==> src/rtl/lcd_bus_responder.sv <==
// Display end of an HD44780-style parallel character-LCD bus: decodes command and
// data strobes into a 2x16 DDRAM mirror with address counter, busy timer and display state.
module lcd_bus_responder #(
    parameter int BUSY_CYCLES  = 40,
    parameter int CLEAR_CYCLES = 1600
) (
    input  logic       iCLK,
    input  logic       iRST_N,
    input  logic [7:0] LCD_DATA,
    input  logic       LCD_RS,
    input  logic       LCD_RW,
    input  logic       LCD_EN,
    input  logic [4:0] iRD_ADDR,
    output logic [7:0] oRD_CHAR,
    output logic       oBUSY,
    output logic [4:0] oADDR,
    output logic       oDISPLAY_ON,
    output logic       oCMD_STROBE,
    output logic [7:0] oCMD,
    output logic       oCHAR_WE,
    output logic [7:0] oCHAR,
    output logic [7:0] oERR_CNT
);

    localparam int MAX_CYC = (CLEAR_CYCLES > BUSY_CYCLES) ? CLEAR_CYCLES : BUSY_CYCLES;
    localparam int CNT_W   = $clog2(MAX_CYC + 1);
    localparam logic [CNT_W-1:0] BUSY_LOAD  = CNT_W'(BUSY_CYCLES - 1);
    localparam logic [CNT_W-1:0] CLEAR_LOAD = CNT_W'(CLEAR_CYCLES - 1);

    typedef enum logic [1:0] {
        ST_IDLE  = 2'd0,
        ST_BUSY  = 2'd1,
        ST_CLEAR = 2'd2
    } state_t;

    function automatic logic [4:0] step_addr(input logic [4:0] a, input logic up);
        logic [4:0] r;
        if (up) begin
            r = a + 5'd1;
        end else begin
            r = a - 5'd1;
        end
        return r;
    endfunction

    logic [10:0]      sync1_r;
    logic [10:0]      sync2_r;
    state_t           state_r;
    logic [CNT_W-1:0] count_r;
    logic             fill_r;
    logic [4:0]       fill_idx_r;
    logic             busy_r;
    logic [4:0]       addr_r;
    logic             inc_r;
    logic             disp_r;
    logic             cmd_strobe_r;
    logic [7:0]       cmd_r;
    logic             char_we_r;
    logic [7:0]       char_r;
    logic [7:0]       err_r;
    logic [7:0]       rd_char_r;
    logic [7:0]       mem_r [32];

    logic             fall_s;
    logic             rs_s;
    logic             rw_s;
    logic [7:0]       byte_s;
    logic             accept_s;
    logic             reject_s;
    logic             we_s;
    logic [4:0]       waddr_s;
    logic [7:0]       wdata_s;

    // Bus strobe and qualifiers resynchronised together into the iCLK domain.
    always_ff @(posedge iCLK or negedge iRST_N) begin
        if (!iRST_N) begin
            sync1_r <= 11'd0;
            sync2_r <= 11'd0;
        end else begin
            sync1_r <= {LCD_EN, LCD_RS, LCD_RW, LCD_DATA};
            sync2_r <= sync1_r;
        end
    end

    assign fall_s   = sync2_r[10] & ~sync1_r[10];
    assign rs_s     = sync2_r[9];
    assign rw_s     = sync2_r[8];
    assign byte_s   = sync2_r[7:0];
    assign accept_s = fall_s & ~rw_s & (state_r == ST_IDLE);
    assign reject_s = fall_s & ~accept_s;

    // DDRAM write port: clear fill has priority; character writes only occur in IDLE.
    always_comb begin
        we_s    = 1'b0;
        waddr_s = fill_idx_r;
        wdata_s = 8'h20;
        if ((state_r == ST_CLEAR) && fill_r) begin
            we_s = 1'b1;
        end else if (accept_s && rs_s) begin
            we_s    = 1'b1;
            waddr_s = addr_r;
            wdata_s = byte_s;
        end else begin
            we_s = 1'b0;
        end
    end

    // DDRAM storage; contents become defined through the fill that follows reset.
    always_ff @(posedge iCLK) begin
        if (we_s) begin
            mem_r[waddr_s] <= wdata_s;
        end
    end

    // Inspection port; sampled before any same-cycle write lands.
    always_ff @(posedge iCLK or negedge iRST_N) begin
        if (!iRST_N) begin
            rd_char_r <= 8'h00;
        end else begin
            rd_char_r <= mem_r[iRD_ADDR];
        end
    end

    // Control FSM, busy timer, instruction decode and error counter.
    always_ff @(posedge iCLK or negedge iRST_N) begin
        if (!iRST_N) begin
            state_r      <= ST_CLEAR;
            count_r      <= CLEAR_LOAD;
            fill_r       <= 1'b1;
            fill_idx_r   <= 5'd0;
            busy_r       <= 1'b0;
            addr_r       <= 5'd0;
            inc_r        <= 1'b1;
            disp_r       <= 1'b0;
            cmd_strobe_r <= 1'b0;
            cmd_r        <= 8'h00;
            char_we_r    <= 1'b0;
            char_r       <= 8'h00;
            err_r        <= 8'h00;
        end else begin
            cmd_strobe_r <= 1'b0;
            char_we_r    <= 1'b0;
            if (reject_s && (err_r != 8'hFF)) begin
                err_r <= err_r + 8'd1;
            end
            case (state_r)
                ST_IDLE: begin
                    if (accept_s) begin
                        busy_r  <= 1'b1;
                        state_r <= ST_BUSY;
                        count_r <= BUSY_LOAD;
                        if (rs_s) begin
                            char_we_r <= 1'b1;
                            char_r    <= byte_s;
                            addr_r    <= step_addr(addr_r, inc_r);
                        end else begin
                            cmd_strobe_r <= 1'b1;
                            cmd_r        <= byte_s;
                            // The highest set bit selects the instruction.
                            if (byte_s[7]) begin
                                addr_r <= {byte_s[6], byte_s[3:0]};
                            end else if (byte_s[6] | byte_s[5]) begin
                                addr_r <= addr_r;
                            end else if (byte_s[4]) begin
                                if (!byte_s[3]) begin
                                    addr_r <= step_addr(addr_r, byte_s[2]);
                                end
                            end else if (byte_s[3]) begin
                                disp_r <= byte_s[2];
                            end else if (byte_s[2]) begin
                                inc_r <= byte_s[1];
                            end else if (byte_s[1]) begin
                                addr_r  <= 5'd0;
                                state_r <= ST_CLEAR;
                                count_r <= CLEAR_LOAD;
                            end else if (byte_s[0]) begin
                                addr_r     <= 5'd0;
                                inc_r      <= 1'b1;
                                fill_r     <= 1'b1;
                                fill_idx_r <= 5'd0;
                                state_r    <= ST_CLEAR;
                                count_r    <= CLEAR_LOAD;
                            end else begin
                                addr_r <= addr_r;
                            end
                        end
                    end else begin
                        busy_r <= 1'b0;
                    end
                end
                ST_BUSY, ST_CLEAR: begin
                    if ((state_r == ST_CLEAR) && fill_r) begin
                        fill_idx_r <= fill_idx_r + 5'd1;
                        if (fill_idx_r == 5'd31) begin
                            fill_r <= 1'b0;
                        end
                    end
                    if (count_r == {CNT_W{1'b0}}) begin
                        state_r <= ST_IDLE;
                        busy_r  <= 1'b0;
                    end else begin
                        count_r <= count_r - {{(CNT_W-1){1'b0}}, 1'b1};
                        busy_r  <= 1'b1;
                    end
                end
                default: begin
                    state_r <= ST_IDLE;
                    busy_r  <= 1'b0;
                end
            endcase
        end
    end

    assign oRD_CHAR    = rd_char_r;
    assign oBUSY       = busy_r;
    assign oADDR       = addr_r;
    assign oDISPLAY_ON = disp_r;
    assign oCMD_STROBE = cmd_strobe_r;
    assign oCMD        = cmd_r;
    assign oCHAR_WE    = char_we_r;
    assign oCHAR       = char_r;
    assign oERR_CNT    = err_r;

endmodule

==> config.mk <==
export PLATFORM = asap7
export DESIGN_NAME = lcd_bus_responder
export DESIGN_NICKNAME = d
export VERILOG_FILES = /design/src/rtl/lcd_bus_responder.sv
export SDC_FILE = /design/constraint.sdc
export NUM_CORES = 1
export LEC_CHECK = 0
export BUFFER_PORTS_ARGS = -buffer_cell BUFx2_ASAP7_75t_R
export CORE_MARGIN = 1.2
export CORE_UTILIZATION = 47
export CORNER = TC
export CTS_CLUSTER_DIAMETER = 40
export DETAILED_ROUTE_END_ITERATION = 10
export GPL_TIMING_DRIVEN = 0
export PLACE_DENSITY = 0.65
export SLEW_MARGIN = 10
export SYNTH_ARGS = -nofsm -noshare
export SYNTH_HDL_FRONTEND = slang
export SYNTH_SLANG_ARGS = --single-unit
export TNS_END_PERCENT = 10
==> constraint.sdc <==
# times in ps, capacitances in fF
create_clock -name iCLK -period 410 [get_ports iCLK]
set_input_delay 102.5 -clock iCLK [delete_from_list [all_inputs] [get_ports iCLK]]
set_output_delay 102.5 -clock iCLK [all_outputs]
set_load 5 [all_outputs]
### Yosys cells after proc, flatten, opt, wreduce, memory -nomap -nowiden

Memory sizes are Yosys's and may differ from the RTL's. A register that Yosys moved wholly into a read port is not among the register bits.
Index checks and enable logic that the tools add are counted.

* bits in registers: 75
* memory bits (writable): 256
* input port bits: 18
* word-level logic and storage cells: 147
* memories kept: 1

* add/subtract/negate cells: 5
* equal/unequal tests: 21
* mux-type cells: 73
* bitwise gates (word level): 13
* reductions and logical operators: 19

Memories
* mem_r: depth 32, width 8, read ports 1, clocked after Yosys merged registers in 1, wr ports 1, line 62 `logic [7:0] mem_r [32];`

Operators with widths (count)
* 2-to-1 mux 11 bit: 10
* 2-to-1 mux 5 bit: 22
* inequality test 2 bit, second input constant: 13
* 2-to-1 mux 1 bit: 24
* one-hot mux 11 bit (2 select lines): 1
* 2-to-1 mux 2 bit: 10
* 2-to-1 mux 8 bit: 2
* AND reduction 12 bit: 1
* logical NOT 11 bit: 1
* AND reduction 11 bit: 1
* subtractor 11 x 1 -> 11 bit, second input constant: 1
* adder 5 x 1 -> 5 bit, second input constant: 2
* one-hot mux 5 bit (2 select lines): 1
* AND reduction 3 bit: 3
* AND reduction 9 bit: 1
* adder 8 x 1 -> 8 bit, second input constant: 1
* inequality test 8 bit, second input constant: 1
* NOT 1 bit: 8
* AND reduction 7 bit: 1
* AND reduction 6 bit: 1
* == test 5 bit, second input constant: 1
* nonzero test 5 bit: 1
* subtractor 5 x 1 -> 5 bit, second input constant: 1
* bitwise AND 1 bit: 4
* other kinds (15): 19

### Depth between registers and ports, before layout

Gate-level depths: netlist of the first run.

* depth after elaboration: 10
* depth in mapped cells: 10
* gate-level depth less buffers: 6

### Worst setup path after synthesis of the first run

Ideal clock, no wire load.

* path type: register -> register
* start point: register state_r[1]
* end point: memory mem_r[30][5]
* library setup time: 18.9 ps
* arrival time: 304.5 ps
* data required time: 391.1 ps
* slack: 86.6 ps
* cell stages (with the launch flop): 9
* path buffers: 3
* cells stage by stage: DFFASRHQNx1 BUFx4f OR3x1 OR4x1 OA33x2 BUFx3 BUFx3 NAND2x1 OA21x2

* cells in the longest elaborated chain, start to end: 7
* elaborated cells on any way between the ends: 13
* those cells by class: eq/ne (1); mux (8); bitwise (1); reduce/logical (3)

RTL lines
* start, declared: line 48 `state_t state_r;`
* start signal, assigned: line 127 `state_r <= ST_CLEAR;`
* start signal, assigned: line 150 `state_r <= ST_BUSY;`
* start signal, assigned: line 174 `state_r <= ST_CLEAR;`
* logical NOT 2 bit: line 89 `assign accept_s = fall_s & ~rw_s & (state_r == ST_IDLE);`
* bitwise AND 1 bit: line 89
* logical AND 1 bit: line 99 `end else if (accept_s && rs_s) begin`
* 2-to-1 mux 1 bit: line 99
* 2-to-1 mux 1 bit: line 97 `if ((state_r == ST_CLEAR) && fill_r) begin`
* 2-to-1 mux 1 bit: line 110 `if (we_s) begin`
* 2-to-1 mux 1 bit (not written as such): line 111 `mem_r[waddr_s] <= wdata_s;`
* end, declared: line 62

Several ways; a longest one is shown, not always the timed one.

### Final worst setup path of the first run

* start point: register state_r[1]
* end point: memory mem_r[14][6]

Same word-level chain as after synthesis.

==> results of run 1 <==
-- worst min-delay path by stage --
| stage | from | end | cells past startpoint |
|---|---|---|---|
| after floorplan | sync1_r[0]$_DFF_PN0_ | sync2_r[0]$_DFF_PN0_ | 1 |
| after global placement | sync1_r[0]$_DFF_PN0_ | sync2_r[0]$_DFF_PN0_ | 1 |
| after detailed placement | sync1_r[2]$_DFF_PN0_ | sync2_r[2]$_DFF_PN0_ | 1 |
| after CTS | iRST_N | count_r[8]$_DFFE_PN0P_ | 1 |
| after global routing | iRST_N | sync1_r[0]$_DFF_PN0_ | 1 |
| final | iRST_N | sync1_r[0]$_DFF_PN0_ | 1 |
-- layout by cell type (no fill, tap or decap), types with 16 or more instances in the layout --
cell,synthesis,routed
AND2x2,23,23
BUFx6f,31,31
TIEHIx1,1,83
OR3x1,16,16
BUFx3,30,31
OAI21x1,86,86
NOR2x1,123,123
OA21x2,129,129
OA211x2,19,19
BUFx2,75,135
AO21x1,128,128
AO33x2,57,57
NAND2x1,405,405
DFFHQNx1,256,256
DFFASRHQNx1,83,83
BUFx16f,0,19
INVx1,116,116
AND3x1,24,24
AO32x1,28,28
-- stage by stage --
step | hold WS (ps) | setup slack (ps) | util [%] | std cells
floorplan | 46.6 | 86.6 | - | 1840
global placement | 47.1 | 21.6 | 50.1 | 2064
detailed placement | 46.9 | 24.3 | 50.3 | 2066
CTS | 6.42 | 54.1 | 51.9 | 2102
global route | 2.12 | 43.4 | 51.9 | 2102
finish | 6.26 | 52.9 | 51.9 | 2102
-- cell families (layout without fill, tap and decap cells) --
logic type / Yosys count / after routing
buf+inv: 274 / 370
flops: 339 / 339
simple gates: 650 / 650
compound gates: 484 / 484
xor+xnor: 10 / 10
other cells: 1 / 83
-- state kept, by name, indices dropped and copies added (netlist names), 2 cells and up --
signal,count
count_r,11
fill_idx_r,5
mem_r,256
oADDR,5
oCHAR,8
oCMD,8
oERR_CNT,8
oRD_CHAR,8
state_r,2
sync1_r,11
sync2_r,11
-- synth_stat cells (2+ instances only) --
master	count	area share (%)
OR3x1	16	0.58
AND5x1	14	0.68
BUFx6f	31	1.9
XOR2x2	2	0.13
XNOR2x1	2	0.15
OAI22x1	3	0.18
BUFx3	30	1.1
OR4x1	15	0.64
XNOR2x2	6	0.40
AND3x1	24	0.87
AO21x2	11	0.47
AND2x4	3	0.18
OA21x2	129	5.5
NAND3x1	2	0.13
AO33x2	57	3.5
AND2x2	23	0.84
DFFASRHQNx1	83	13
OAI21x1	86	4.2
OA211x2	19	0.92
BUFx12f	10	1.1
NAND2x1	405	15
AO32x1	28	1.4
AOI21x1	11	0.53
INVx2	2	0.048
BUFx2	75	2.3
AO21x1	128	4.7
AND4x1	15	0.64
OR2x2	3	0.11
AO221x1	3	0.18
AOI22x1	3	0.18
NOR2x1	123	4.5
OA33x2	4	0.24
BUFx4f	9	0.44
NOR3x1	4	0.27
INVx1	116	2.1
DFFHQNx1	256	31
-- layer usage --
layer	track usage (%)	part of all wire [%]	wire length [um]
M7	0	0	0
M6	0	0	0
M5	1.86	2.3	137
M4	2.48	10	612
M3	22.5	47	2870
M2	29.2	40	2430
-- power by group through the flow --
stage / Clock [uW] / Sequential [uW] / Combinational (uW)
after floorplan: 0 / 1420 / 645
after global placement: 0 / 1440 / 771
after detailed placement: 0 / 1440 / 779
after CTS: 774 / 1410 / 782
after global routing: 800 / 1420 / 818
final: 770 / 1410 / 785
-- layout make-up --
type,count,area [sq um]
Fill cell,2599,243
Buffer,155,16.3
Tap cell,166,4.84
Clock buffer,30,7.95
Inverter,119,5.28
Timing Repair Buffer,60,5.00
Tie cell,83,3.63
Sequential cell,339,106
Clock inverter,6,0.510
Multi-Input combinational cell,1144,113
==> flow_summary_export.csv, run 1 <==
group,metric,value,unit
run_status,outcome,"complete, no violations",
synth,synthDistinctLibCells,43,
worst_setup_path,rr_endpoint,"mem_r[14][6]$_DFFE_PP_",
worst_setup_path,crit_path_top_delay_cell,"DFFASRHQNx1",
power,clkPwrFrac,26.0,%
floorplan,die_w,25.0,um
power,p_int,2050,uW
power,max-vdd-ir-drop,5210,uV
power,netSwitchingFraction,30.9,%
placement,placed_area,254,sq um
detailed_routing,routed_via_density,8.04,
synth,ys_warn_count,1,
clock_network,cts_buffers,20,
finish,fin_nets,1940,
detailed_routing,wl,6050,um
worst_setup_path,crit_path_start_kind,"register",
floorplan,die_h,25.0,um
detailed_routing,drc,0,
synth,synth-xor-area-share,0.678,%
detailed_routing,drtPass1Iterations,6,
placement,dp_hpwl,4400,um
synth,synth-simple-area-share,24.3,%
clock_network,cts_sinks,339,
synth,ys.flop_type,"DFFHQNx1",
worst_hold_path,hp-class,"in -> async",
synth,synth_seq_cells,339,
clock_network,tritoncts,"done",
clock_network,ctsHoldBuffers,0,
sta,period_share,87.1,%
clock_network,cts_resized,0,
floorplan,pin_count,59,
global_route,grt_usage,11.5,%
worst_setup_path,worst-setup-path-type,"reg -> reg",
detailed_routing,via_count,16900,
sta,drv_slew,0,
detailed_routing,ant_nets,0,
floorplan,initial_utilization,47.6,%
worst_setup_path,cp.required,486,ps
sta,setup_viol,0,
job,cap_viol_max_count,0,
finish,diodes,0,
clock_network,clk_pin_slew,22,ps
global_route,grt_pass1_wl,8830,um
worst_setup_path,crit_top_cell,"BUFx4f",
floorplan,core,506,sq um
synth,syn_inst,1758,
sta,min_period,357,ps
worst_setup_path,cp-startpoint,"state_r[1]$_DFFE_PN1P_",
worst_setup_path,worstRegToRegCells,8,
sta,fin_skew,11.0,ps
sta,hold_viol,0,
clock_network,h-tree-depth,1,
finish,drive_gt1_share,26.6,%
worst_setup_path,cp_num_cells,8,
synth,synthArstFlopShare,24.5,%
global_route,grt_remaining_overflow,0,
synth,ys_seq_area_share,44.1,%
worst_setup_path,critPathCapture,"mem_r[14][6]$_DFFE_PP_",
worst_setup_path,critPathMaxFanout,10,
synth,synth_comb_area_leader,"simple AND/OR/NAND/NOR gates",
power,power,2960,uW
power,cellPowerDensity,11300,nW/um^2
power,p_leak,0.243,uW
sta,fmax,2.80,GHz
clock_network,cts_setup_buffers,0,
power,power_switching,916,uW
placement,place.gp.congestion,0.624,
synth,synth_fa_ha_area_share,0,%
clock_network,cts_max_path_buffers,3,
worst_setup_path,slowest_delay,76,ps
synth,synth_area,241,sq um
synth,synth-compound-area-share,21.9,%
finish,fin_area,263,sq um
placement,io_buffers,58,
clock_network,clock_latency,94,ps
finish,syn2layout_area_growth,9.09,%
worst_setup_path,cp_num_buf_inv,3,
sta,setup-tns-final,0,ps
power,p_comb_share,26.5,%
sta,rsz0062_at_grt,"no",
synth,syn_avg_cell_area,0.137,sq um
clock_network,clockRootBuffer,"BUFx8",
worst_setup_path,worstPathArrival,433,ps
floorplan,rows,83,
global_route,first_global_vias,14585,
worst_setup_path,rr_startpoint,"state_r[1]$_DFFE_PN1P_",
worst_setup_path,path_cells,"BUFx4f, OR3x1, OR4x1, OA33x2, BUFx4f, BUFx4f, NAND2x1, OA21x2",
floorplan,die-area,627,sq um
worst_setup_path,cp_top_family,"buffers and inverters",
worst_setup_path,reg2reg_slack,53,ps
sta,tightest_slew,102,ps
worst_setup_path,end_kind,"register",
power,seqPwrFrac,47.5,%
sta,slew_headroom,68.1,%
detailed_routing,avgRoutedWirePerCell,2.88,um
global_route,grt_start_max_net_pins,39,
detailed_routing,drt_iter0_markers,540,
No activity file was read; power rests on OpenSTA's default activity.
==> run 2, diff against run 1 <==
--- a/config.mk
+++ b/config.mk
@@ -6,10 +6,12 @@
 export NUM_CORES = 1
 export LEC_CHECK = 0
 export BUFFER_PORTS_ARGS = -buffer_cell BUFx2_ASAP7_75t_R
+export CORE_ASPECT_RATIO = 0.75
 export CORE_MARGIN = 1.2
 export CORE_UTILIZATION = 47
 export CORNER = TC
 export CTS_CLUSTER_DIAMETER = 40
+export CTS_CLUSTER_SIZE = 16
 export DETAILED_ROUTE_END_ITERATION = 10
 export GPL_TIMING_DRIVEN = 0
 export PLACE_DENSITY = 0.65
==> run 2 against run 1 <==
  * Maximum frequency fell by 0.22%
  * Total power rose by 0.36%
  * Hold slack worse by 0.23 ps
  * Clock power hardly changed
  * Register-to-register slack about the same
  * Cell area up 0.27%
  * Flip-flop and latch count did not move
  * Sequential share of layout area fell by 0.11 points
  * Final cell count grew 0.71%
  * Sequential power about the same
  * Via count rose by 0.78%
  * Largest cell class unchanged
==> flow_summary_export.csv, run 2 (synthesis gave the netlist of run 1 again) <==
group,metric,value,unit
run_status,outcome,"complete, no violations",
floorplan,initial_utilization,47.5,%
worst_hold_path,hold_start,"LCD_RS",
detailed_routing,drtPass1Iterations,4,
clock_network,cts_setup_buffers,0,
placement,place.gp.congestion,0.614,
clock_network,cts_resized,0,
sta,tightest_slew,105,ps
sta,rsz0062_at_grt,"no",
finish,fillers,2596,
finish,final_common_cell,"NAND2x1",
finish,fin_nets,1945,
clock_network,h-tree-depth,1,
sta,fmax,2.79,GHz
sta,drv_slew,0,
worst_setup_path,cp_num_buf_inv,3,
worst_setup_path,end_kind,"output port",
clock_network,clockRootBuffer,"BUFx8",
global_route,grt_start_max_net_pins,34,
worst_setup_path,slowest_delay,54,ps
clock_network,clock_latency,96,ps
worst_setup_path,cp-startpoint,"oADDR[0]$_DFFE_PN0P_",
detailed_routing,routed-wl-m4,714,um
global_route,first_global_vias,14451,
clock_network,cts_sinks,339,
finish,drive_gt1_share,26.6,%
sta,setup_viol,0,
detailed_routing,drc,0,
sta,slew_headroom,67.2,%
placement,post-place-cells,2081,
sta,period_share,87.3,%
floorplan,die-area,628,sq um
worst_setup_path,crit_path_start_kind,"register",
finish,largest_reg_flops,256,
worst_setup_path,cp_top_family,"buffers and inverters",
worst_setup_path,rr_startpoint,"state_r[0]$_DFFE_PN0P_",
detailed_routing,wl_m3,2760,um
detailed_routing,avgRoutedWirePerCell,2.88,um
floorplan,rows,72,
finish,diodes,0,
worst_setup_path,crit_top_cell,"BUFx2",
detailed_routing,m2_length,2520,um
worst_setup_path,critPathMaxFanout,7,
floorplan,die_w,28.5,um
job,cap_viol_max_count,0,
floorplan,core,507,sq um
placement,dp_hpwl,4480,um
worst_setup_path,worst-setup-path-type,"reg -> out",
global_route,grt_pass1_wl,8830,um
global_route,grt_remaining_overflow,0,
finish,regMostFlops,"mem_r",
floorplan,die_h,22.0,um
worst_setup_path,path_cells,"BUFx2, INVx1, BUFx2",
clock_network,cts_max_path_buffers,3,
clock_network,cts_buffers,25,
detailed_routing,drt_iter0_markers,505,
sta,setup-tns-final,0,ps
clock_network,ctsHoldBuffers,0,
power,p_leak,0.243,uW
sta,fin_skew,10.7,ps
clock_network,tritoncts,"done",
power,cellPowerDensity,11300,nW/um^2
finish,syn2layout_area_growth,9.38,%
sta,hold_viol,0,
power,max-vdd-ir-drop,3490,uV
detailed_routing,via_count,17031,
detailed_routing,wl,6100,um
sta,worst_hold_slack,6.03,ps
worst_hold_path,hp-class,"in -> reg",
worst_setup_path,crit_path_top_delay_cell,"DFFASRHQNx1",
placement,io_buffers,58,
finish,layout_common_cells,"NAND2x1 (405), DFFHQNx1 (256), BUFx2 (142), OA21x2 (129), AO21x1 (128)",
worst_setup_path,cp.required,308,ps
floorplan,pin_count,59,
detailed_routing,routed_via_density,8.04,
detailed_routing,ant_nets,0,
finish,finalNonFillerCells,2117,
clock_network,clk_pin_slew,15,ps
sta,min_period,358,ps
global_route,grt_usage,11.3,%
worst_setup_path,worstPathArrival,255,ps
-- run 2: where the power goes --
part           internal [uW]  leakage (uW)  switching [uW]  total [uW]
sequential              1270        0.0693             140        1410
clock                    418        0.0129             355         773
combinational            367         0.161             422         789
-- run 2: final cells by class --
class	count	area, sq um	area share [%]
buffer	155	16.3	6.18
clock inverter	1	0.408	0.155
sequential	339	106	40.3
tap	181	5.28	2.00
multi-input combinational	1144	113	42.9
timing repair buffer	60	5.00	1.90
tie	83	3.63	1.38
inverter	119	5.28	2.00
clock buffer	35	8.31	3.16
-- run 2: worst paths after layout --
| path | to | slack, ps | cells after the start |
|---|---|---|---|
| max in group asynchronous | count_r[1]$_DFFE_PN1P_ | 293 | 2 |
| setup reg to reg | mem_r[14][7]$_DFFE_PP_ | 54 | 8 |
| setup / recovery | oADDR[0] | 52 | 3 |
| hold / removal | sync1_r[9]$_DFF_PN0_ | 6 | 1 |
| hold reg to reg | sync2_r[6]$_DFF_PN0_ | 41 | 1 |
| min in group asynchronous | oERR_CNT[1]$_DFFE_PN0P_ | 9 | 1 |
-- run 2: metal layers --
layer  global-route usage, %  vias to the layer above  share of wire [%]
M7                         0                        -                  0
M6                         0                        0                  0
M5                      1.25                        0                1.7
M4                      3.16                      123                 12
M3                      21.4                     1152                 45
M2                      29.6                     9592                 41
M1                         -                     6164                  -
-- run 2: through the flow --
stage / setup slack (ps) / instance area [sq um] / total power (uW) / util [%]
after floorplan: 86.6 / 244 / 2070 / -
after global placement: 18.1 / 254 / 2210 / 50.1
after detailed placement: 18.8 / 255 / 2220 / 50.2
after CTS: 51.9 / 263 / 2970 / 51.9
after global routing: 45.1 / 263 / 3050 / 51.9
final: 52.1 / 263 / 2970 / 51.9
==> run 3, diff against run 2 <==
--- a/config.mk
+++ b/config.mk
@@ -13,7 +13,6 @@
 export CTS_CLUSTER_DIAMETER = 40
 export CTS_CLUSTER_SIZE = 16
 export DETAILED_ROUTE_END_ITERATION = 10
-export GPL_TIMING_DRIVEN = 0
 export PLACE_DENSITY = 0.65
 export SLEW_MARGIN = 10
 export SYNTH_ARGS = -nofsm -noshare
==> run 3 against run 2 <==
  * Combinational power fell by 7.6%
  * Final cell count fell by 4.9%
  * Register-to-register slack got worse by 9 ps
  * Sequential share of layout area rose by 1.8 points
  * Sequential power barely moved
  * Maximum frequency fell by 9.3%
  * Setup slack got worse by 37 ps
  * Count of clock-buffer cells in the layout did not move
  * Via count fell by 6.9%
==> flow_summary_export.csv, run 3 (synthesis gave the netlist of run 1 again) <==
group,metric,value,unit
worst_hold_path,hold_end,"sync1_r[9]$_DFF_PN0_",
global_route,grt_start_max_net_pins,61,
global_route,grt_pass1_wl,7820,um
placement,dp_hpwl,3520,um
clock_network,h-tree-depth,1,
worst_setup_path,worstRegToRegCells,6,
power,netSwitchingFraction,30.6,%
floorplan,die_h,22.0,um
power,power_switching,902,uW
sta,setup_viol,0,
finish,diodes,0,
sta,tightest_slew,204,ps
worst_setup_path,critPathMaxFanout,16,
worst_setup_path,reg2reg_slack,45,ps
finish,fin_nets,1840,
worst_setup_path,cp.required,308,ps
floorplan,rows,72,
global_route,grt.m4_usage,2.34,%
worst_hold_path,hold_start,"LCD_RS",
detailed_routing,routed_via_density,7.88,
clock_network,cts_max_path_buffers,3,
global_route,grt_util_m3,18.7,%
power,p_comb_share,24.8,%
detailed_routing,drt_iter0_markers,445,
detailed_routing,m2_length,2160,um
sta,fin_skew,12.1,ps
floorplan,die_w,28.5,um
sta,hold_viol,0,
global_route,first_global_vias,13874,
detailed_routing,wl_m3,2420,um
finish,largest_reg_flops,256,
worst_setup_path,worstPathArrival,292,ps
sta,drv_slew,0,
sta,worst_hold_slack,5.72,ps
clock_network,clk_pin_slew,16,ps
sta,min_period,395,ps
floorplan,pin_count,59,
detailed_routing,via_count,15856,
detailed_routing,routed-wl-m4,472,um
placement,io_buffers,58,
power,cellPowerDensity,11700,nW/um^2
power,max-vdd-ir-drop,3960,uV
placement,place.gp.congestion,0.586,
power,clkPwrFrac,26.4,%
clock_network,cts_setup_buffers,0,
global_route,grt_remaining_overflow,0,
finish,regMostFlops,"mem_r",
finish,fillers,2645,
clock_network,cts_buffers,25,
floorplan,die-area,628,sq um
worst_setup_path,cp-startpoint,"oADDR[1]$_DFFE_PN0P_",
detailed_routing,wl,5160,um
clock_network,cts_resized,0,
sta,setup-tns-final,0,ps
job,cap_viol_max_count,0,
global_route,grt.busiest_layer,"M2",
worst_setup_path,crit_path_start_kind,"register",
power,p_int,2040,uW
power,p_leak,0.218,uW
worst_setup_path,rr_startpoint,"sync2_r[8]$_DFF_PN0_",
clock_network,tritoncts,"done",
detailed_routing,avgRoutedWirePerCell,2.56,um
sta,period_share,96.3,%
clock_network,clock_latency,98,ps
worst_setup_path,worst-setup-path-type,"reg -> out",
worst_setup_path,end_kind,"output port",
finish,final_common_cell,"NAND2x1",
floorplan,initial_utilization,47.5,%
run_status,outcome,"complete, no violations",
sta,slew_headroom,36.2,%
sta,rsz0062_at_grt,"no",
worst_hold_path,hold_depth,1,
detailed_routing,ant_nets,0,
clock_network,cts_sinks,339,
sta,fmax,2.53,GHz
finish,drive_gt1_share,22.5,%
worst_hold_path,hp-class,"in -> reg",
finish,syn2layout_area_growth,4.75,%
detailed_routing,drc,0,
global_route,grt_usage,9.63,%
floorplan,core,507,sq um
detailed_routing,drtPass1Iterations,4,
global_route,m2_usage,24.6,%
clock_network,clockRootBuffer,"BUFx8",
power,seqPwrFrac,48.8,%
worst_setup_path,rr_endpoint,"mem_r[31][6]$_DFFE_PP_",
finish,layout_common_cells,"NAND2x1 (405), DFFHQNx1 (256), OA21x2 (129), AO21x1 (128), NOR2x1 (123)",
clock_network,ctsHoldBuffers,0,
run 3: area by class of cell:
class                           instances  area, sq um  share of cell area [%]
Clock buffer                           35         8.31                    3.30
Clock inverter                          2        0.554                   0.220
Inverter                              119         5.32                    2.11
Multi-Input combinational cell       1144          113                    44.8
Sequential cell                       339          106                    42.1
Tap cell                              181         5.28                    2.09
Tie cell                               83         3.63                    1.44
Timing Repair Buffer                  110         9.94                    3.94
run 3: per-stage QoR:
stage / util [%] / power (uW) / worst slack [ps] / std cells / area, sq um
2_1_floorplan: - / 2070 / 86.6 / 1840 / 244
3_3_place_gp: 48.0 / 2180 / 55.5 / 1976 / 243
3_5_place_dp: 48.0 / 2190 / 54.6 / 1976 / 243
4_1_cts: 49.7 / 2950 / 14.6 / 2013 / 252
5_1_grt: 49.7 / 3030 / 3.55 / 2013 / 252
6_report: 49.7 / 2940 / 15.3 / 2013 / 252
run 3: critical path, cell delays in order, from the launching register on:
cell         delay (ps)
DFFASRHQNx1         114
INVx1                42
BUFx2                38
run 3: worst max-delay path by stage:
stage	cells after the start	endpoint	slack (ps)
3_5_place_dp	7	oRD_CHAR[6]$_DFF_PN0_	55
5_1_grt	2	oADDR[1]	4
2_1_floorplan	8	mem_r[30][5]$_DFFE_PP_	87
6_report	2	oADDR[1]	15
4_1_cts	2	oADDR[3]	15
3_3_place_gp	7	oRD_CHAR[6]$_DFF_PN0_	55
run 3: power groups by stage:
stage	sequential [uW]	combinational (uW)	clock, uW
2_1_floorplan	1420	645	0
3_5_place_dp	1460	726	0
4_1_cts	1440	729	784
5_1_grt	1450	763	816
6_report	1440	729	777
3_3_place_gp	1460	720	0
run 3: routing by layer:
metal	up-vias	part of all wire [%]
M1	5955	-
M2	8906	42
M3	897	47
M4	98	9.1
M5	0	2.1
M6	0	0
M7	-	0
